This design was run with modified .lib files in place of the original ASAP7 PDK's. Gate delays, capacitances and power were changed (see the excerpt below), so these are not the results of the original ASAP7. The PDK's .lef, .gds and wire RC files are unchanged.

`config.mk`:
```
export PLATFORM = asap7
export DESIGN_NAME = scan_chain_ctrl
export DESIGN_NICKNAME = d
export VERILOG_FILES = /design/src/rtl/scan_chain_pkg.sv /design/src/rtl/scan_bit_counter.sv /design/src/rtl/scan_chain_ctrl.sv
export SDC_FILE = /design/constraint.sdc
export NUM_CORES = 1
export LEC_CHECK = 0
export CORE_ASPECT_RATIO = 1.2
export CORE_MARGIN = 3
export CORE_UTILIZATION = 53
export CORNER = TC
export DETAILED_ROUTE_END_ITERATION = 10
export DONT_BUFFER_PORTS = 1
export GPL_TIMING_DRIVEN = 0
export PLACE_DENSITY_LB_ADDON = 0.05
export SLEW_MARGIN = 5
export SYNTH_ARGS = -nofsm -noshare
export SYNTH_HDL_FRONTEND = slang
export SYNTH_HIERARCHICAL = 1
export SYNTH_MINIMUM_KEEP_SIZE = 0
export SYNTH_SLANG_ARGS = --single-unit
export TC_NLDM_LIB_FILES = /design/modified/asap7sc7p5t_AO_RVT_TT_nldm_211120.lib /design/modified/asap7sc7p5t_INVBUF_RVT_TT_nldm_220122.lib /design/modified/asap7sc7p5t_OA_RVT_TT_nldm_211120.lib /design/modified/asap7sc7p5t_SIMPLE_RVT_TT_nldm_211120.lib /design/modified/asap7sc7p5t_SEQ_RVT_TT_nldm_220123.lib
```
`constraint.sdc`:
```
# times in ps, capacitances in fF
create_clock -name CLK -period 660 [get_ports CLK]
set_input_delay 33 -clock CLK [delete_from_list [all_inputs] [get_ports CLK]]
set_output_delay 33 -clock CLK [all_outputs]
set_load 0.5 [all_outputs]
```
`src/rtl/scan_chain_pkg.sv`:
```
// Shared types and defaults for the scan chain controller.
package scan_chain_pkg;

    localparam int unsigned DEFAULT_CHAIN_LEN = 16;

    typedef enum logic [2:0] {
        IDLE,
        SHIFT_IN,
        CAPTURE,
        SHIFT_OUT,
        DONE
    } state_e;

endpackage

```
`src/rtl/scan_bit_counter.sv`:
```
// Bit counter for scan shifting: synchronous clear, enable, wrap at terminal count.
module scan_bit_counter #(
    parameter int unsigned CNT_W = 4,
    parameter int unsigned TERM  = 15
) (
    input  logic             CLK,
    input  logic             R,
    input  logic             clr_i,
    input  logic             en_i,
    output logic [CNT_W-1:0] cnt_o,
    output logic [CNT_W-1:0] cnt_nxt_o,
    output logic             tc_o
);

    localparam logic [CNT_W-1:0] TermCnt = CNT_W'(TERM);

    logic [CNT_W-1:0] cnt_q, cnt_d;

    assign tc_o = (cnt_q == TermCnt);

    always_comb begin
        cnt_d = cnt_q;
        if (clr_i) begin
            cnt_d = '0;
        end else if (en_i) begin
            cnt_d = tc_o ? '0 : cnt_q + CNT_W'(1);
        end
    end

    always_ff @(posedge CLK or posedge R) begin
        if (R) begin
            cnt_q <= '0;
        end else begin
            cnt_q <= cnt_d;
        end
    end

    assign cnt_o     = cnt_q;
    assign cnt_nxt_o = cnt_d;

endmodule

```
`src/rtl/scan_chain_ctrl.sv`:
```
// Drives one scan test: shift pattern in, capture, shift response out, compare under mask.
module scan_chain_ctrl
    import scan_chain_pkg::*;
#(
    parameter int unsigned CHAIN_LEN = DEFAULT_CHAIN_LEN,
    parameter int unsigned CNT_W     = $clog2(CHAIN_LEN)
) (
    input  logic                 CLK,
    input  logic                 R,
    input  logic                 start,
    input  logic [CHAIN_LEN-1:0] pattern_in,
    input  logic [CHAIN_LEN-1:0] expect_in,
    input  logic [CHAIN_LEN-1:0] mask_in,
    input  logic                 SO,
    output logic                 SE,
    output logic                 SI,
    output logic                 busy,
    output logic                 done,
    output logic [CHAIN_LEN-1:0] result,
    output logic                 pass
);

    localparam logic [CNT_W-1:0] TermCnt = CNT_W'(CHAIN_LEN - 1);

    state_e                 state_q, state_d;
    logic [CNT_W-1:0]       cnt_q, cnt_d;
    logic                   tc, accept, cnt_en;
    logic [CHAIN_LEN-1:0]   pattern_q, pattern_d, expect_q, expect_d, mask_q, mask_d;
    logic [CHAIN_LEN-1:0]   result_q, result_d;
    logic                   pass_q, pass_d;
    logic                   se_q, se_d, si_q, si_d, busy_q, busy_d, done_q, done_d;

    assign accept = (state_q == IDLE) && start;
    assign cnt_en = (state_q == SHIFT_IN) || (state_q == SHIFT_OUT);

    scan_bit_counter #(
        .CNT_W (CNT_W),
        .TERM  (CHAIN_LEN - 1)
    ) u_cnt (
        .CLK       (CLK),
        .R         (R),
        .clr_i     (accept),
        .en_i      (cnt_en),
        .cnt_o     (cnt_q),
        .cnt_nxt_o (cnt_d),
        .tc_o      (tc)
    );

    always_comb begin
        state_d = state_q;
        unique case (state_q)
            IDLE:      if (start) state_d = SHIFT_IN;
            SHIFT_IN:  if (tc) state_d = CAPTURE;
            CAPTURE:   state_d = SHIFT_OUT;
            SHIFT_OUT: if (tc) state_d = DONE;
            DONE:      state_d = IDLE;
            default:   state_d = IDLE;
        endcase
    end

    // Outputs are registered from the next-state decode so pins never glitch.
    always_comb begin
        pattern_d = pattern_q;
        expect_d  = expect_q;
        mask_d    = mask_q;
        result_d  = result_q;
        pass_d    = pass_q;
        if (accept) begin
            pattern_d = pattern_in;
            expect_d  = expect_in;
            mask_d    = mask_in;
            pass_d    = 1'b0;
        end
        if (state_q == SHIFT_OUT) begin
            result_d[TermCnt - cnt_q] = SO;
            if (tc) begin
                pass_d = (((result_d ^ expect_q) & mask_q) == '0);
            end
        end
        se_d   = (state_d == SHIFT_IN) || (state_d == SHIFT_OUT);
        si_d   = (state_d == SHIFT_IN) ? pattern_d[TermCnt - cnt_d] : 1'b0;
        busy_d = (state_d != IDLE);
        done_d = (state_d == DONE);
    end

    always_ff @(posedge CLK or posedge R) begin
        if (R) begin
            state_q   <= IDLE;
            pattern_q <= '0;
            expect_q  <= '0;
            mask_q    <= '0;
            result_q  <= '0;
            pass_q    <= 1'b0;
            se_q      <= 1'b0;
            si_q      <= 1'b0;
            busy_q    <= 1'b0;
            done_q    <= 1'b0;
        end else begin
            state_q   <= state_d;
            pattern_q <= pattern_d;
            expect_q  <= expect_d;
            mask_q    <= mask_d;
            result_q  <= result_d;
            pass_q    <= pass_d;
            se_q      <= se_d;
            si_q      <= si_d;
            busy_q    <= busy_d;
            done_q    <= done_d;
        end
    end

    assign SE     = se_q;
    assign SI     = si_q;
    assign busy   = busy_q;
    assign done   = done_q;
    assign result = result_q;
    assign pass   = pass_q;

endmodule

```
`asap7_excerpts/config.mk`:
```
# Some lines of asap7/config.mk
# A value set with ?= is a default, which the design's own settings replace.
export DONT_USE_CELLS          = *x1p*_ASAP7* *xp*_ASAP7*
export DONT_USE_CELLS          += SDF* ICG*
export IO_PLACER_H             ?= M4
export IO_PLACER_V             ?= M5
export PLACE_DENSITY ?= 0.60
export MIN_ROUTING_LAYER       ?= M2
export MIN_CLK_ROUTING_LAYER   ?= M4
export MAX_ROUTING_LAYER       ?= M7
```
`asap7_excerpts/tech.lef`:
```
# Some lines of asap7/lef/asap7_tech_1x_201209.lef
LAYER M2
  TYPE ROUTING ;
  DIRECTION HORIZONTAL ;
  WIDTH 0.018 ;
  PITCH 0.045 0.036 ;
END M2
LAYER M3
  TYPE ROUTING ;
  DIRECTION VERTICAL ;
  PITCH 0.036 ;
  WIDTH 0.018 ;
END M3
LAYER M4
  TYPE ROUTING ;
  DIRECTION HORIZONTAL ;
  PITCH 0.048 ;
  WIDTH 0.024 ;
END M4
LAYER M5
  TYPE ROUTING ;
  DIRECTION VERTICAL ;
  PITCH 0.048 ;
  WIDTH 0.024 ;
END M5
LAYER M6
  TYPE ROUTING ;
  DIRECTION HORIZONTAL ;
  PITCH 0.064 ;
  WIDTH 0.032 ;
END M6
LAYER M7
  TYPE ROUTING ;
  DIRECTION VERTICAL ;
  PITCH 0.064 ;
  WIDTH 0.032 ;
  TYPE ROUTING ;
  DIRECTION VERTICAL ;
END M7
# Some lines of asap7/lef/asap7sc7p5t_28_R_1x_220121a.lef
SITE asap7sc7p5t
  CLASS CORE ;
  SIZE 0.054 BY 0.270 ;
END asap7sc7p5t
```
`asap7_excerpts/setRC.tcl`:
```
# Some lines of asap7/setRC.tcl
# kohm/um and fF/um, for estimates until the routed wires are extracted.
set_layer_rc -layer M2 -resistance 4.62311E-02 -capacitance 1.84542E-01
set_layer_rc -layer M3 -resistance 3.63251E-02 -capacitance 1.53955E-01
set_layer_rc -layer M4 -resistance 2.03083E-02 -capacitance 1.89434E-01
set_layer_rc -layer M5 -resistance 1.93005E-02 -capacitance 1.71593E-01
set_layer_rc -layer M6 -resistance 1.18619E-02 -capacitance 1.76146E-01
set_layer_rc -layer M7 -resistance 1.25311E-02 -capacitance 1.47030E-01
set_wire_rc -signal -resistance 3.23151E-02 -capacitance 1.73323E-01
set_wire_rc -clock -resistance 5.13971E-02 -capacitance 1.44549E-01
```
`asap7_excerpts/modified/cells.lib`:
```
/* modified .lib (not the original values) */
/* Excerpt of the modified library that the flow read. It holds, for a selection of cell families,
   the type with the most total area after synthesis of the first run. Some cells of the worst setup
   path after synthesis of the first run are included. Some of that path's arcs have their delay
   table, with only the index points near the path's slews and loads. Where several tables fit an
   arc's edges, the slowest sets its delay; tables that set no delay on this path are left out.
   Further tables are examples, with their first few index points only. All files have the units and
   conditions of the first. Other cells, attributes and tables are omitted. */
/* /design/modified/asap7sc7p5t_AO_RVT_TT_nldm_211120.lib (modified) */
library (asap7sc7p5t_AO_RVT_TT_nldm_211120) {
  delay_model : table_lookup;
  capacitive_load_unit (1,ff);
  leakage_power_unit : "1pW";
  time_unit : "1ps";
  voltage_unit : "1V";
  nom_voltage : 0.7;
  lu_table_template (delay_template_7x7_x1) {
    variable_1 : input_net_transition;
    variable_2 : total_output_net_capacitance;
  }
  cell (AO21x1_ASAP7_75t_R) {
    area : 0.08748;
    leakage_power () {
      value : 109.2;
    }
    pin (Y) {
      direction : output;
      function : "(A1 * A2) + (B)";
    }
    pin (A1) {
      direction : input;
      capacitance : 0.617188;
    }
    pin (A2) {
      direction : input;
      capacitance : 0.632722;
    }
    pin (B) {
      direction : input;
      capacitance : 0.633518;
    }
  }
  cell (AOI22x1_ASAP7_75t_R) {
    area : 0.1458;
    pin (Y) {
      direction : output;
      function : "(!A1 * !B1) + (!A1 * !B2) + (!A2 * !B1) + (!A2 * !B2)";
      timing () {
        related_pin : "B2";
        timing_sense : negative_unate;
        timing_type : combinational;
        when : "(!A1 * A2 * B1)";
        cell_rise (delay_template_7x7_x1) {
          index_1 ("20, 40, 80");
          index_2 ("0.72, 1.44");
          values ( \
            "17.1472, 20.3886", \
            "21.1058, 24.943", \
            "26.7122, 31.6319" \
          );
        }
      }
    }
    pin (A1) {
      direction : input;
      capacitance : 1.18909;
    }
    pin (A2) {
      direction : input;
      capacitance : 1.33807;
    }
    pin (B1) {
      direction : input;
      capacitance : 1.08498;
    }
    pin (B2) {
      direction : input;
      capacitance : 1.2447;
    }
  }
}
/* /design/modified/asap7sc7p5t_INVBUF_RVT_TT_nldm_220122.lib (modified) */
library (asap7sc7p5t_INVBUF_RVT_TT_nldm_211120) {
  lu_table_template (delay_template_7x7_x1) {
    variable_1 : input_net_transition;
    variable_2 : total_output_net_capacitance;
  }
  cell (BUFx2_ASAP7_75t_R) {
    area : 0.0729;
    leakage_power () {
      value : 113.234;
    }
    pin (Y) {
      direction : output;
      function : "A";
    }
    pin (A) {
      direction : input;
      capacitance : 0.614421;
    }
  }
  cell (BUFx6f_ASAP7_75t_R) {
    area : 0.1458;
    pin (Y) {
      direction : output;
      function : "A";
      timing () {
        related_pin : "A";
        timing_sense : positive_unate;
        timing_type : combinational;
        cell_rise (delay_template_7x7_x1) {
          index_1 ("20, 40");
          index_2 ("5.76, 11.52");
          values ( \
            "24.1241, 28.7467", \
            "29.6379, 34.3112" \
          );
        }
      }
    }
    pin (A) {
      direction : input;
      capacitance : 1.3833;
    }
  }
  cell (INVx11_ASAP7_75t_R) {
    area : 0.18954;
    pin (Y) {
      direction : output;
      function : "!A";
      timing () {
        related_pin : "A";
        timing_sense : negative_unate;
        timing_type : combinational;
        cell_rise (delay_template_7x7_x1) {
          index_1 ("10, 20");
          index_2 ("11.52, 23.04");
          values ( \
            "13.7907, 19.5462", \
            "18.0622, 24.4686" \
          );
        }
      }
    }
    pin (A) {
      direction : input;
      capacitance : 5.95286;
    }
  }
  cell (INVx1_ASAP7_75t_R) {
    area : 0.04374;
    leakage_power () {
      value : 40.927;
    }
    pin (Y) {
      direction : output;
      function : "!A";
    }
    pin (A) {
      direction : input;
      capacitance : 0.582732;
    }
  }
}
/* /design/modified/asap7sc7p5t_OA_RVT_TT_nldm_211120.lib (modified) */
library (asap7sc7p5t_OA_RVT_TT_nldm_211120) {
  lu_table_template (delay_template_7x7_x1) {
    variable_1 : input_net_transition;
    variable_2 : total_output_net_capacitance;
  }
  power_lut_template (power_template_7x7_x1) {
    variable_1 : input_transition_time;
    variable_2 : total_output_net_capacitance;
  }
  cell (OA211x2_ASAP7_75t_R) {
    area : 0.11664;
    pin (Y) {
      direction : output;
      function : "(A1 * B * C) + (A2 * B * C)";
      timing () {
        related_pin : "A1";
        timing_sense : positive_unate;
        timing_type : combinational;
        cell_fall (delay_template_7x7_x1) {
          index_1 ("5, 10, 20");
          index_2 ("1.44, 2.88, 5.76");
          values ( \
            "48.8085, 54.9093, 64.7265", \
            "50.6717, 56.7268, 66.5137", \
            "54.2793, 60.3665, 70.1886" \
          );
        }
      }
    }
    pin (A1) {
      direction : input;
      capacitance : 0.419759;
    }
    pin (A2) {
      direction : input;
      capacitance : 0.444541;
    }
    pin (B) {
      direction : input;
      capacitance : 0.338678;
    }
    pin (C) {
      direction : input;
      capacitance : 0.34783;
    }
  }
  cell (OA21x2_ASAP7_75t_R) {
    area : 0.10206;
    leakage_power () {
      value : 204.495;
    }
    pin (Y) {
      direction : output;
      function : "(A1 * B) + (A2 * B)";
      internal_power () {
        related_pin : "B";
        when : "(!A1 * A2)";
        rise_power (power_template_7x7_x1) {
          index_1 ("5, 10, 20");
          index_2 ("1.44, 2.88, 5.76");
          values ( \
            "0.120142, 0.125948, 0.131839", \
            "0.117581, 0.123212, 0.129253", \
            "0.114687, 0.117293, 0.123854" \
          );
        }
      }
    }
    pin (A1) {
      direction : input;
      capacitance : 0.477028;
    }
    pin (A2) {
      direction : input;
      capacitance : 0.503006;
    }
    pin (B) {
      direction : input;
      capacitance : 0.492482;
    }
  }
}
/* /design/modified/asap7sc7p5t_SIMPLE_RVT_TT_nldm_211120.lib (modified) */
library (asap7sc7p5t_SIMPLE_RVT_TT_nldm_211120) {
  lu_table_template (delay_template_7x7_x1) {
    variable_1 : input_net_transition;
    variable_2 : total_output_net_capacitance;
  }
  power_lut_template (power_template_7x7_x1) {
    variable_1 : input_transition_time;
    variable_2 : total_output_net_capacitance;
  }
  cell (AND2x2_ASAP7_75t_R) {
    area : 0.08748;
    pin (Y) {
      direction : output;
      function : "(A * B)";
      timing () {
        related_pin : "A";
        timing_sense : positive_unate;
        timing_type : combinational;
        cell_fall (delay_template_7x7_x1) {
          index_1 ("20, 40");
          index_2 ("1.44, 2.88");
          values ( \
            "21.8609, 24.5371", \
            "27.5718, 30.3251" \
          );
        }
      }
    }
    pin (A) {
      direction : input;
      capacitance : 0.531659;
    }
    pin (B) {
      direction : input;
      capacitance : 0.578954;
    }
  }
  cell (AND3x1_ASAP7_75t_R) {
    area : 0.08748;
    leakage_power () {
      value : 107.813;
    }
    pin (Y) {
      direction : output;
      function : "(A * B * C)";
    }
    pin (A) {
      direction : input;
      capacitance : 0.648731;
    }
    pin (B) {
      direction : input;
      capacitance : 0.608317;
    }
    pin (C) {
      direction : input;
      capacitance : 0.607519;
    }
  }
  cell (NAND2x1_ASAP7_75t_R) {
    area : 0.08748;
    leakage_power () {
      value : 94.8849;
    }
    pin (Y) {
      direction : output;
      function : "(!A) + (!B)";
      timing () {
        related_pin : "A";
        timing_sense : negative_unate;
        timing_type : combinational;
        cell_rise (delay_template_7x7_x1) {
          index_1 ("5, 10");
          index_2 ("0.72, 1.44, 2.88");
          values ( \
            "10.2733, 13.2079, 18.9316", \
            "11.9716, 15.0025, 20.707" \
          );
        }
      }
    }
    pin (A) {
      direction : input;
      capacitance : 0.782245;
    }
    pin (B) {
      direction : input;
      capacitance : 0.782361;
    }
  }
  cell (NOR2x1_ASAP7_75t_R) {
    area : 0.08748;
    leakage_power () {
      value : 100.937;
    }
    pin (Y) {
      direction : output;
      function : "(!A * !B)";
      timing () {
        related_pin : "A";
        timing_sense : negative_unate;
        timing_type : combinational;
        cell_fall (delay_template_7x7_x1) {
          index_1 ("40, 80");
          index_2 ("0.72, 1.44");
          values ( \
            "15.3928, 18.6914", \
            "20.8134, 24.9972" \
          );
        }
      }
      internal_power () {
        related_pin : "B";
        rise_power (power_template_7x7_x1) {
          index_1 ("5, 10");
          index_2 ("0.72, 1.44, 2.88");
          values ( \
            "0.134568, 0.137205, 0.1391", \
            "0.130301, 0.13436, 0.135485" \
          );
        }
      }
    }
    pin (A) {
      direction : input;
      capacitance : 0.991346;
    }
    pin (B) {
      direction : input;
      capacitance : 1.00701;
    }
  }
  cell (OR4x1_ASAP7_75t_R) {
    area : 0.10206;
    leakage_power () {
      value : 95.0448;
    }
    pin (Y) {
      direction : output;
      function : "(A) + (B) + (C) + (D)";
    }
    pin (A) {
      direction : input;
      capacitance : 0.643869;
    }
    pin (B) {
      direction : input;
      capacitance : 0.596003;
    }
    pin (C) {
      direction : input;
      capacitance : 0.591599;
    }
    pin (D) {
      direction : input;
      capacitance : 0.612611;
    }
  }
  cell (OR5x1_ASAP7_75t_R) {
    area : 0.11664;
    pin (Y) {
      direction : output;
      function : "(A) + (B) + (C) + (D) + (E)";
      timing () {
        related_pin : "D";
        timing_sense : positive_unate;
        timing_type : combinational;
        cell_fall (delay_template_7x7_x1) {
          index_1 ("10, 20");
          index_2 ("0.72, 1.44, 2.88");
          values ( \
            "62.7815, 69.0064, 78.9442", \
            "65.5501, 71.7505, 81.7226" \
          );
        }
      }
    }
    pin (A) {
      direction : input;
      capacitance : 0.557994;
    }
    pin (B) {
      direction : input;
      capacitance : 0.50724;
    }
    pin (C) {
      direction : input;
      capacitance : 0.505446;
    }
    pin (D) {
      direction : input;
      capacitance : 0.506127;
    }
    pin (E) {
      direction : input;
      capacitance : 0.54642;
    }
  }
  cell (TIEHIx1_ASAP7_75t_R) {
    area : 0.04374;
    leakage_power () {
      value : 0.727771;
    }
    pin (H) {
      direction : output;
      function : "1";
    }
  }
  cell (XNOR2x2_ASAP7_75t_R) {
    area : 0.16038;
    leakage_power () {
      value : 177.403;
    }
    pin (Y) {
      direction : output;
      function : "(A * B) + (!A * !B)";
      timing () {
        related_pin : "A";
        timing_sense : positive_unate;
        timing_type : combinational;
        when : "B";
        cell_rise (delay_template_7x7_x1) {
          index_1 ("5, 10, 20");
          index_2 ("1.44, 2.88");
          values ( \
            "30.6114, 35.7775", \
            "32.2254, 37.3909", \
            "35.3681, 40.5164" \
          );
        }
      }
    }
    pin (A) {
      direction : input;
      capacitance : 0.953202;
    }
    pin (B) {
      direction : input;
      capacitance : 0.921541;
    }
  }
}
/* /design/modified/asap7sc7p5t_SEQ_RVT_TT_nldm_220123.lib (modified) */
library (asap7sc7p5t_SEQ_RVT_TT_nldm_220123) {
  lu_table_template (delay_template_7x7) {
    variable_1 : input_net_transition;
    variable_2 : total_output_net_capacitance;
  }
  power_lut_template (passive_power_template_7x1) {
    variable_1 : input_transition_time;
  }
  cell (DFFASRHQNx1_ASAP7_75t_R) {
    area : 0.37908;
    leakage_power () {
      value : 383.778;
    }
    pin (QN) {
      direction : output;
      function : "IQN";
      timing () {
        related_pin : "CLK";
        timing_sense : non_unate;
        timing_type : rising_edge;
        cell_rise (delay_template_7x7) {
          index_1 ("5, 10");
          index_2 ("1.44, 2.88, 5.76");
          values ( \
            "51.3901, 59.1515, 71.9889", \
            "52.958, 60.7247, 73.5629" \
          );
        }
      }
    }
    pin (CLK) {
      direction : input;
      capacitance : 0.41198;
      internal_power () {
        when : "(!D * !RESETN * !SETN * !QN)";
        rise_power (passive_power_template_7x1) {
          index_1 ("5, 10, 20");
          values ( \
            "0.240313, 0.237697, 0.233305" \
          );
        }
      }
    }
    pin (D) {
      direction : input;
      capacitance : 0.499894;
    }
    pin (RESETN) {
      direction : input;
      capacitance : 0.658413;
    }
    pin (SETN) {
      direction : input;
      capacitance : 0.960711;
    }
    ff (IQN,IQNN) {
      clear : "!SETN";
      clocked_on : "CLK";
      next_state : "!D";
      preset : "!RESETN";
    }
  }
}
```
(results with the modified .lib)
Use of the excerpt's cells after synthesis of the first run
- cells by type (library cell ; count ; area of all instances (µm²)):
    DFFASRHQNx1 ; 74 ; 28.052
    OA21x2 ; 42 ; 4.287
    NOR2x1 ; 41 ; 3.587
    NAND2x1 ; 35 ; 3.062
    AO21x1 ; 27 ; 2.362
    INVx1 ; 54 ; 2.362
    OR4x1 ; 23 ; 2.347
    AND3x1 ; 19 ; 1.662
    BUFx2 ; 18 ; 1.312
    XNOR2x2 ; 8 ; 1.283
    OA211x2 ; 10 ; 1.166
    AND2x2 ; 8 ; 0.700
    OR5x1 ; 3 ; 0.350
    BUFx6f ; 2 ; 0.292
    INVx11 ; 1 ; 0.190
    AOI22x1 ; 1 ; 0.146
    TIEHIx1 ; 2 ; 0.087
    other types (15) ; 93 ; 9.608
    all cells ; 461 ; 62.854

Slew, load and delay along the worst setup path after synthesis of the first run
No wires, ideal clock.
- kind: reg-to-reg
- clock arrival at the launching flip-flop: 0.0 ps
- arcs (library cell ; timing arc ; edge in and out ; input slew (ps) ; fanout ; load (fF) ; cell delay (ps)):
    DFFASRHQNx1 ; CLK -> QN ; rise -> rise ; 0.0 ; 4 ; 2.40 ; 55.0
    INVx1 ; A -> Y ; rise -> fall ; 31.8 ; 4 ; 2.42 ; 26.5
    OR4x1 ; C -> Y ; fall -> fall ; 30.5 ; 1 ; 1.38 ; 61.4
    BUFx6f ; A -> Y ; fall -> fall ; 25.8 ; 9 ; 10.92 ; 31.2
    INVx11 ; A -> Y ; fall -> rise ; 18.9 ; 10 ; 13.82 ; 18.9
    BUFx6f ; A -> Y ; rise -> rise ; 22.4 ; 10 ; 6.03 ; 25.0
    BUFx2 ; A -> Y ; rise -> rise ; 14.6 ; 11 ; 6.65 ; 34.5
    INVx1 ; A -> Y ; rise -> fall ; 35.7 ; 4 ; 2.01 ; 25.6
    AND2x2 ; A -> Y ; fall -> fall ; 28.6 ; 2 ; 1.11 ; 23.7
    BUFx2 ; A -> Y ; fall -> fall ; 8.1 ; 9 ; 9.05 ; 36.4
    INVx2 ; A -> Y ; fall -> rise ; 37.5 ; 8 ; 7.63 ; 40.6
    NOR2x1 ; A -> Y ; rise -> fall ; 52.8 ; 1 ; 0.42 ; 15.6
    OA211x2 ; A1 -> Y ; fall -> fall ; 15.1 ; 1 ; 0.51 ; 48.6
    OR5x1 ; D -> Y ; fall -> fall ; 19.1 ; 1 ; 1.24 ; 69.8
    AOI22x1 ; B2 -> Y ; fall -> rise ; 27.6 ; 1 ; 0.50 ; 17.6
- data arrival time: 530.4 ps
- required time: 634.1 ps
- setup slack: 103.7 ps

(results with the modified .lib)
==> results of run 1 <==
sequential cells by signal (all words and copies together) (netlist names):
| name | count |
|---|---|
| SI | 1 |
| busy | 1 |
| done | 1 |
| expect_q | 16 |
| mask_q | 16 |
| pass | 1 |
| pattern_q | 16 |
| result | 16 |
| state_q | 2 |
| u_cnt/cnt_o | 4 |
cells by family after synthesis:
group                     after synthesis  synth area share
buffers and inverters                  83            0.0814
and+or+nand+nor                       192             0.280
other                                   2           0.00139
xor gates and xnor gates               13            0.0332
AOI/OAI and AO/OA                      97             0.158
DFF                                    74             0.446
per-stage QoR:
stage                     instance area [um^2]  setup slack (ps)
after global routing                      77.8              23.6
after CTS                                 77.8              50.9
after detailed placement                  69.2              49.4
after floorplan                           66.0               104
final                                     77.8              44.3
after global placement                    68.5              53.7
worst max-delay path, stage by stage (launching register included):
cell and delay, ps:
DFFASRHQNx1 64, INVx1 31, OR4x1 64, BUFx6f 31
INVx11 21, BUFx6f 29, BUFx2 43, INVx1 33
AND2x2 27, BUFx2 39, INVx2 47, NOR2x1 18
OA211x2 51, OR5x1 72, AOI22x1 19
placed cells by master, fill, tap and decap left out, drive strengths merged:
cell and instances:
XNOR2 8, OA21 42, DFFASRHQN 74, TIEHI 74
OA211 10, OR4 23, AND5 3, NOR2 41
AO32 1, AND2 8, NAND2 35, OAI21 1
AOI22 1, AO31 1, XOR2 5, OR5 3
BUF 135, AND4 16, OR3 25, OA33 1
AND3 19, OR2 18, NAND3 1, AO21 40
INV 64
worst max-delay path by stage:
stage | end | slack [ps] | cells after the start
final | SI | 44 | 14
after global routing | SI | 24 | 14
after CTS | SI | 51 | 14
after detailed placement | SI | 49 | 14
after global placement | SI | 54 | 14
after floorplan | SI | 104 | 14
repair_timing:
item	CTS	global route
setup buffers	0	0
hold buffers	100	0
endpoints found under the hold margin	93	0
layout make-up:
| cell class | instances | area, um^2 |
|---|---|---|
| flip-flops and latches | 74 | 28.1 |
| repair buffers | 102 | 7.93 |
| fillers | 632 | 37.0 |
| clock buffers | 10 | 1.04 |
| tie cells | 74 | 3.24 |
| multi-input cells | 302 | 29.6 |
| plain buffers | 23 | 2.22 |
| inverters | 60 | 2.93 |
| well taps | 86 | 2.51 |
| clock inverters | 4 | 0.248 |
report_power, final:
part	switching (mW)	total, mW	internal [mW]
Combinational	0.234	0.427	0.193
Sequential	0.0483	0.250	0.201
Clock	0.0418	0.0628	0.0210
per-layer routing:
metal	GRT usage	share of wire	wire length [um]	vias up
M7	0	0	0	-
M6	0	0	0	0
M5	0.0328	0.063	100	0
M4	0.0255	0.11	168	73
M3	0.143	0.52	830	315
M2	0.125	0.31	489	2699
M1	-	-	-	1850
==> impl_metrics.json, run 1 <==
{
  "clock_latency_ps": 71,
  "critPathKind": "flop to flop",
  "synthMostInstantiatedCell": "DFFASRHQNx1",
  "hold_viol": 0,
  "cts_tree": "done",
  "setup_violations": 0,
  "grt_overflow_total": 0,
  "p_leak_nw": 57.1,
  "tightest_slew_ps": 81.3,
  "synth_area_per_cell_um2": 0.136,
  "die_h_um": 17.9,
  "routedWlPerCell_um": 2.16,
  "cp-start-kind": "flop",
  "dp_hpwl_um": 1200,
  "async_flop_share": 1.00,
  "worst_hold_slack_ps": 7.93,
  "cp-startpoint": "state_q[1]",
  "core-area_um2": 115,
  "netlist_area_um2": 62.9,
  "area_growth_pct": 23.7,
  "critPathMaxFanout": 11,
  "wirelength_um": 1590,
  "required_ps": 714,
  "dieArea_um2": 286,
  "cts_root_buffer": "BUFx4",
  "power_density_nw_per_um2": 9500,
  "slew_headroom": 0.746,
  "clock_path_buffers": 2,
  "report.power.total_mw": 0.739,
  "n_antenna_cell": 0,
  "fmax_ghz": 1.62,
  "track_usage": 0.0673,
  "drive_above_1_share": 0.385,
  "fin_cells": 735,
  "start_util": 0.548,
  "worstPathArrival_ps": 670,
  "r2r_start": "state_q[1]",
  "fin_skew_ps": 4.51,
  "yosysSeqAreaShare": 0.446,
  "placementRows": 43,
  "yosysTopAreaCellShare": 0.446,
  "die_x_um": 15.9,
  "min_path_type": "input port to asynchronous set/reset pin",
  "slew_viol_final": 0,
  "clock-sinks": 74,
  "ys.warnings.count": 33,
  "grt_max_degree": 31,
  "maxCapViolations": 0,
  "ant_nets": 0,
  "viasPerCell": 6.72,
  "clkTransAtPathRegs_ps": 23,
  "peakVddDrop_v": 0.00421,
  "synth_top_area_cell": "DFFASRHQNx1",
  "r2r_slack_ps": 44,
  "synthCells": 461,
  "first_iter_violations": 92,
  "end_kind": "flop",
  "port_buffers": 0,
  "r2r_cells": 14,
  "yosys_register_bits": 74,
  "status": "completed",
  "regToRegEndpoint": "SI",
  "rsz0062_at_grt": "no",
  "period_needed_ps": 616,
  "vias": 4937,
  "htree_levels": 3,
  "route.detailed.drc": 0,
  "synthTopCellsByArea": "DFFASRHQNx1 45%, OA21x2 6.8%, NOR2x1 5.7%, NAND2x1 4.9%, AO21x1 3.8%",
  "post-place-cells": 621,
  "first_pass_iters": 4,
  "final_net_count": 698,
  "synthDistinctLibCells": 32,
  "ioPinCount": 73,
  "grt_pass1_wl_um": 2420,
  "gp_congestion": 0.597,
  "cts_resized": 0,
  "utilization": 0.678,
  "min_period_over_period": 0.933,
  "synthFlopType": "DFFASRHQNx1",
  "numCtsBuffers": 9,
  "first_global_vias": 4752,
  "tns_ps": 0,
  "synth_common_cells": "74 x DFFASRHQNx1, 54 x INVx1, 42 x OA21x2, 41 x NOR2x1, 35 x NAND2x1"
}
Note: power is estimated with default switching activity, not from simulation.
==> inputs of run 2 (changes only) <==
--- a/config.mk
+++ b/config.mk
@@ -7,7 +7,7 @@
 export LEC_CHECK = 0
 export CORE_ASPECT_RATIO = 1.2
 export CORE_MARGIN = 3
-export CORE_UTILIZATION = 53
+export CORE_UTILIZATION = 55
 export CORNER = TC
 export DETAILED_ROUTE_END_ITERATION = 10
 export DONT_BUFFER_PORTS = 1
(results with the modified .lib)
==> impl_metrics.json, run 2 (synthesis gave the netlist of run 1 again) <==
{
  "power_density_nw_per_um2": 9550,
  "fillerInstances": 609,
  "wirelength_um": 1580,
  "fmax_ghz": 1.61,
  "multi_input_comb_area_um2": 29.6,
  "numCtsBuffers": 9,
  "pwr-share-comb": 0.573,
  "grt_overflow_total": 0,
  "rsz0062_at_grt": "no",
  "cts_tree": "done",
  "critPathMaxStageDelay_ps": 70,
  "route.detailed.drc": 0,
  "min_period_over_period": 0.940,
  "clock-sinks": 74,
  "gp_congestion": 0.608,
  "worst_hold_slack_ps": 6.80,
  "clkPwrFrac": 0.091,
  "die_h_um": 17.7,
  "seqPwrFrac": 0.337,
  "hold_viol": 0,
  "switching_power_mw": 0.323,
  "setup_violations": 0,
  "track_usage": 0.0673,
  "period_needed_ps": 620,
  "swShare": 0.435,
  "slowest_stage": "OR5x1",
  "final_common_cell": "BUFx2",
  "critPathMaxFanout": 11,
  "cp_top_family": "buffers and inverters",
  "first_iter_violations": 112,
  "placementRows": 42,
  "cp-start-kind": "flop",
  "grt_max_degree": 29,
  "report.power.total_mw": 0.743,
  "path_buf_inv": 8,
  "drive_above_1_share": 0.386,
  "port_buffers": 0,
  "path_cells": "INVx1, OR4x1, BUFx6f, INVx11, BUFx6f, BUFx2, INVx1, AND2x2, BUFx2, INVx2, NOR2x1, OA211x2, OR5x1, AOI22x1",
  "ant_nets": 0,
  "critPathKind": "flop to flop",
  "wl_m2_um": 481,
  "wl_m4_um": 176,
  "clock_path_buffers": 2,
  "post-route-cell-area_um2": 77.8,
  "final_net_count": 698,
  "peakVddDrop_v": 0.00405,
  "dp_hpwl_um": 1190,
  "core-area_um2": 110,
  "cts_setup_buffers": 0,
  "status": "completed",
  "worst_slack_ps": 39.8,
  "die_x_um": 15.8,
  "routedWlPerCell_um": 2.15,
  "slew_viol_final": 0,
  "start_util": 0.570,
  "regArea_um2": 28.1,
  "clock_latency_ps": 70,
  "first_global_vias": 4742,
  "p_leak_nw": 57.2,
  "cts_root_buffer": "BUFx4",
  "required_ps": 711,
  "dieArea_um2": 279,
  "first_pass_iters": 4,
  "placed_area_um2": 69.1,
  "grt_pass1_wl_um": 2390,
  "internal-power_mw": 0.420,
  "post-place-ws_ps": 43.4,
  "htree_levels": 3,
  "final_cell_mix": "118 x BUFx2, 74 x DFFASRHQNx1, 74 x TIEHIx1",
  "area_growth_pct": 23.8,
  "ioPinCount": 73,
  "m3WireLength_um": 818,
  "fin_skew_ps": 4.41,
  "tns_ps": 0,
  "clkTransAtPathRegs_ps": 24,
  "vias": 4907,
  "slew_headroom": 0.727,
  "min_path_type": "input port to asynchronous set/reset pin",
  "end_kind": "flop",
  "worstPathArrival_ps": 671,
  "viasPerCell": 6.68,
  "tightest_slew_ps": 87.2,
  "maxCapViolations": 0,
  "n_antenna_cell": 0
}
run 2: cell types whose count changed in the layout (fill, tap and decap cells not counted):
cell | before | now
BUFx16f | 2 | 1
INVx1 | 55 | 56
INVx4 | 3 | 2
BUFx12f | 2 | 3
BUFx5 | 0 | 2
run 2: final timing paths:
path | from | endpoint | slack [ps] | cells past startpoint
worst max-delay path | state_q[1] | SI | 40 | 14
worst min-delay path | R | u_cnt/cnt_o[1] | 7 | 4
worst max register to register | state_q[1] | SI | 40 | 14
worst min register to register | done | state_q[1] | 67 | 1
max in group asynchronous | R | result[8] | 536 | 6
min in group CLK | pattern_in[6] | pattern_q[6] | 10 | 3
run 2: worst reg2reg max path, stage by stage (launching register included):
cell and delay (ps):
DFFASRHQNx1 64, INVx1 31, OR4x1 64, BUFx6f 32
INVx11 27, BUFx6f 30, BUFx2 45, INVx1 34
AND2x2 27, BUFx2 39, INVx2 48, NOR2x1 19
OA211x2 51, OR5x1 70, AOI22x1 19
run 2: what timing repair did:
item / in CTS / in global routing
hold buffers: 100 / 0
endpoints found under the setup margin: 0 / 0
gates resized for setup: 0 / 0
endpoints found under the hold margin: 86 / 0
run 2: power by group through the flow:
stage | combinational [mW] | sequential [mW] | clock [mW]
2_1_floorplan | 0.327 | 0.246 | 0
3_3_place_gp | 0.370 | 0.253 | 0
3_5_place_dp | 0.375 | 0.253 | 0
4_1_cts | 0.423 | 0.250 | 0.0682
5_1_grt | 0.449 | 0.254 | 0.0720
6_report | 0.426 | 0.250 | 0.0673
run 2: routing by layer:
layer,global-route usage,part of all wire,vias up
M1,-,-,1852
M2,0.125,0.30,2679
M3,0.142,0.52,306
M4,0.0271,0.11,66
M5,0.0332,0.067,2
M6,0,0,2
M7,0,0,-
run 2: per-stage QoR:
step	utilization	std cells
2_1_floorplan	-	533
3_3_place_gp	0.621	617
3_5_place_dp	0.627	619
4_1_cts	0.706	735
5_1_grt	0.706	735
6_report	0.706	735
run 2: layout make-up:
class | instances | share of cell area
clock buffer | 12 | 0.0163
inverter | 60 | 0.0377
sequential | 74 | 0.360
clock inverter | 4 | 0.00262
buffer | 23 | 0.0285
tie | 74 | 0.0416
multi-input combinational | 302 | 0.380
tap | 84 | 0.0315
timing repair buffer | 102 | 0.101
==> inputs of run 3 (changes only) <==
--- a/config.mk
+++ b/config.mk
@@ -5,12 +5,13 @@
 export SDC_FILE = /design/constraint.sdc
 export NUM_CORES = 1
 export LEC_CHECK = 0
+export ABC_AREA = 1
+export BUFFER_PORTS_ARGS = -buffer_cell BUFx2_ASAP7_75t_R
 export CORE_ASPECT_RATIO = 1.2
 export CORE_MARGIN = 3
-export CORE_UTILIZATION = 55
+export CORE_UTILIZATION = 35
 export CORNER = TC
 export DETAILED_ROUTE_END_ITERATION = 10
-export DONT_BUFFER_PORTS = 1
 export GPL_TIMING_DRIVEN = 0
 export PLACE_DENSITY_LB_ADDON = 0.05
 export SLEW_MARGIN = 5
(results with the modified .lib)
==> impl_metrics.json, run 3 <==
{
  "numCtsBuffers": 9,
  "rsz0062_at_grt": "no",
  "synth_top_area_cell": "DFFASRHQNx1",
  "die_x_um": 18.9,
  "worstPathArrival_ps": 525,
  "drive_above_1_share": 0.324,
  "min_period_over_period": 0.696,
  "track_usage": 0.0512,
  "synthDistinctLibCells": 24,
  "core-area_um2": 194,
  "dieArea_um2": 407,
  "dp_hpwl_um": 1360,
  "peakVddDrop_v": 0.00192,
  "cts_root_buffer": "BUFx4",
  "p_leak_nw": 58.7,
  "tns_ps": 0,
  "worst_slack_ps": 201,
  "critPathKind": "flop to flop",
  "start_util": 0.360,
  "clock_path_buffers": 2,
  "min_path_type": "input port to flop",
  "area_growth_pct": 28.8,
  "r2r_cells": 14,
  "fin_skew_ps": 4.64,
  "vias": 5022,
  "yosysTopAreaCellShare": 0.400,
  "cts_tree": "done",
  "regToRegEndpoint": "SI",
  "synthMostInstantiatedCell": "NOR2x1",
  "ioPinCount": 73,
  "hold_viol": 0,
  "yosys_register_bits": 74,
  "first_pass_iters": 3,
  "final_common_cell": "BUFx2",
  "port_buffers": 72,
  "hold_depth": 3,
  "ys.warnings.count": 33,
  "yosysSeqAreaShare": 0.400,
  "synth_area_per_cell_um2": 0.139,
  "cts_setup_buffers": 0,
  "htree_levels": 3,
  "placementRows": 56,
  "slew_headroom": 0.710,
  "grt_max_degree": 33,
  "final_net_count": 802,
  "fmax_ghz": 2.18,
  "m3WireLength_um": 868,
  "setup_violations": 0,
  "wl_m2_um": 628,
  "routedWlPerCell_um": 1.98,
  "final_cell_mix": "176 x BUFx2, 97 x NOR2x1, 74 x DFFASRHQNx1, 74 x TIEHIx1, 68 x AO21x1",
  "tightest_slew_ps": 92.9,
  "synth_common_cells": "97 x NOR2x1, 74 x DFFASRHQNx1, 68 x AO21x1, 59 x NOR3x1, 51 x INVx1",
  "utilization": 0.464,
  "slew_viol_final": 0,
  "synthFlopType": "DFFASRHQNx1",
  "report.power.total_mw": 0.767,
  "ant_nets": 0,
  "synthTopCellsByArea": "DFFASRHQNx1 40%, NOR3x1 14%, NOR2x1 12%, AO21x1 8.5%, NAND3x1 5.5%",
  "clock-sinks": 74,
  "power_density_nw_per_um2": 8500,
  "r2r_start": "done",
  "synthCells": 503,
  "clkTransAtPathRegs_ps": 23,
  "first_global_vias": 4949,
  "required_ps": 726,
  "fillerInstances": 1054,
  "maxCapViolations": 0,
  "critPathMaxFanout": 12,
  "netlist_area_um2": 70.0,
  "wirelength_um": 1720,
  "grt_overflow_total": 0,
  "grt_pass1_wl_um": 2600,
  "status": "completed",
  "gp_congestion": 0.521,
  "period_needed_ps": 459,
  "end_kind": "flop",
  "cp-startpoint": "done",
  "endpoint": "SI",
  "n_antenna_cell": 0,
  "r2r_slack_ps": 201,
  "async_flop_share": 1.00,
  "clock_latency_ps": 72,
  "viasPerCell": 5.81,
  "die_h_um": 21.5,
  "first_iter_violations": 65,
  "post-place-ws_ps": 197,
  "wl_m4_um": 116,
  "cp-start-kind": "flop",
  "route.detailed.drc": 0
}
## run 3: how the worst min path moves through the flow
stage	startpoint	endpoint	slack, ps
finish	mask_in[14]	mask_q[14]	5
global route	expect_in[5]	expect_q[5]	0.2
CTS	pattern_in[3]	pattern_q[3]	0.04
detailed placement	R	u_cnt/cnt_o[0]	53
global placement	R	u_cnt/cnt_o[0]	49
floorplan	R	u_cnt/cnt_o[0]	25
## run 3: metrics by stage
| step | cell area [um^2] | cells | hold slack [ps] |
|---|---|---|---|
| floorplan | 73.2 | 575 | 24.9 |
| global route | 90.2 | 865 | 0.182 |
| finish | 90.2 | 865 | 5.38 |
| global placement | 81.7 | 759 | 48.8 |
| detailed placement | 82.3 | 761 | 53.4 |
| CTS | 89.3 | 852 | 0.0356 |
## run 3: cells by family after synthesis
| kind of cell | count (synthesis) | share of synthesized area |
|---|---|---|
| flops | 74 | 0.400 |
| buf+inv | 84 | 0.0683 |
| simple gates | 256 | 0.414 |
| other cells | 2 | 0.00125 |
| compound gates | 87 | 0.116 |
## run 3: power breakdown
| group | switching [mW] | total [mW] | leakage, nW | internal (mW) |
|---|---|---|---|---|
| combinational | 0.303 | 0.446 | 40.7 | 0.143 |
| clock | 0.0445 | 0.0682 | 1.31 | 0.0237 |
| sequential | 0.0541 | 0.252 | 16.8 | 0.198 |
## run 3: repair_timing
| item | 4_1_cts | 5_1_grt |
|---|---|---|
| hold buffers | 77 | 13 |
| endpoints found under the hold margin | 70 | 13 |
| resized for setup | 0 | 0 |
## run 3: worst max-delay path, stage by stage (launching register included)
cell         delay, ps
DFFASRHQNx1         76
NAND2x2             32
NOR2x2              19
BUFx2               39
BUFx2               48
INVx1               29
AND3x1              27
BUFx3               37
INVx2               48
NOR3x1              21
NOR3x1              16
NOR3x1              17
NOR3x1              14
NOR2x1              13
NOR2x1              10
## run 3: per-layer routing
layer  vias up  GRT usage  share of wire
M1        2030          -              -
M5           0     0.0224          0.059
M3         164      0.109           0.51
M2        2774     0.0981           0.37
M6           0          0              0
M4          54     0.0197          0.068
M7           -          0              0
## run 3: cell type report
class / instances / area [um^2] / area share
multi-input cells: 343 / 37.1 / 0.412
flip-flops and latches: 74 / 28.1 / 0.311
repair buffers: 164 / 12.4 / 0.137
well taps: 112 / 3.27 / 0.0362
tie cells: 74 / 3.24 / 0.0359
inverters: 63 / 3.06 / 0.0339
plain buffers: 21 / 1.75 / 0.0194
clock buffers: 11 / 1.15 / 0.0128
clock inverters: 3 / 0.204 / 0.00226
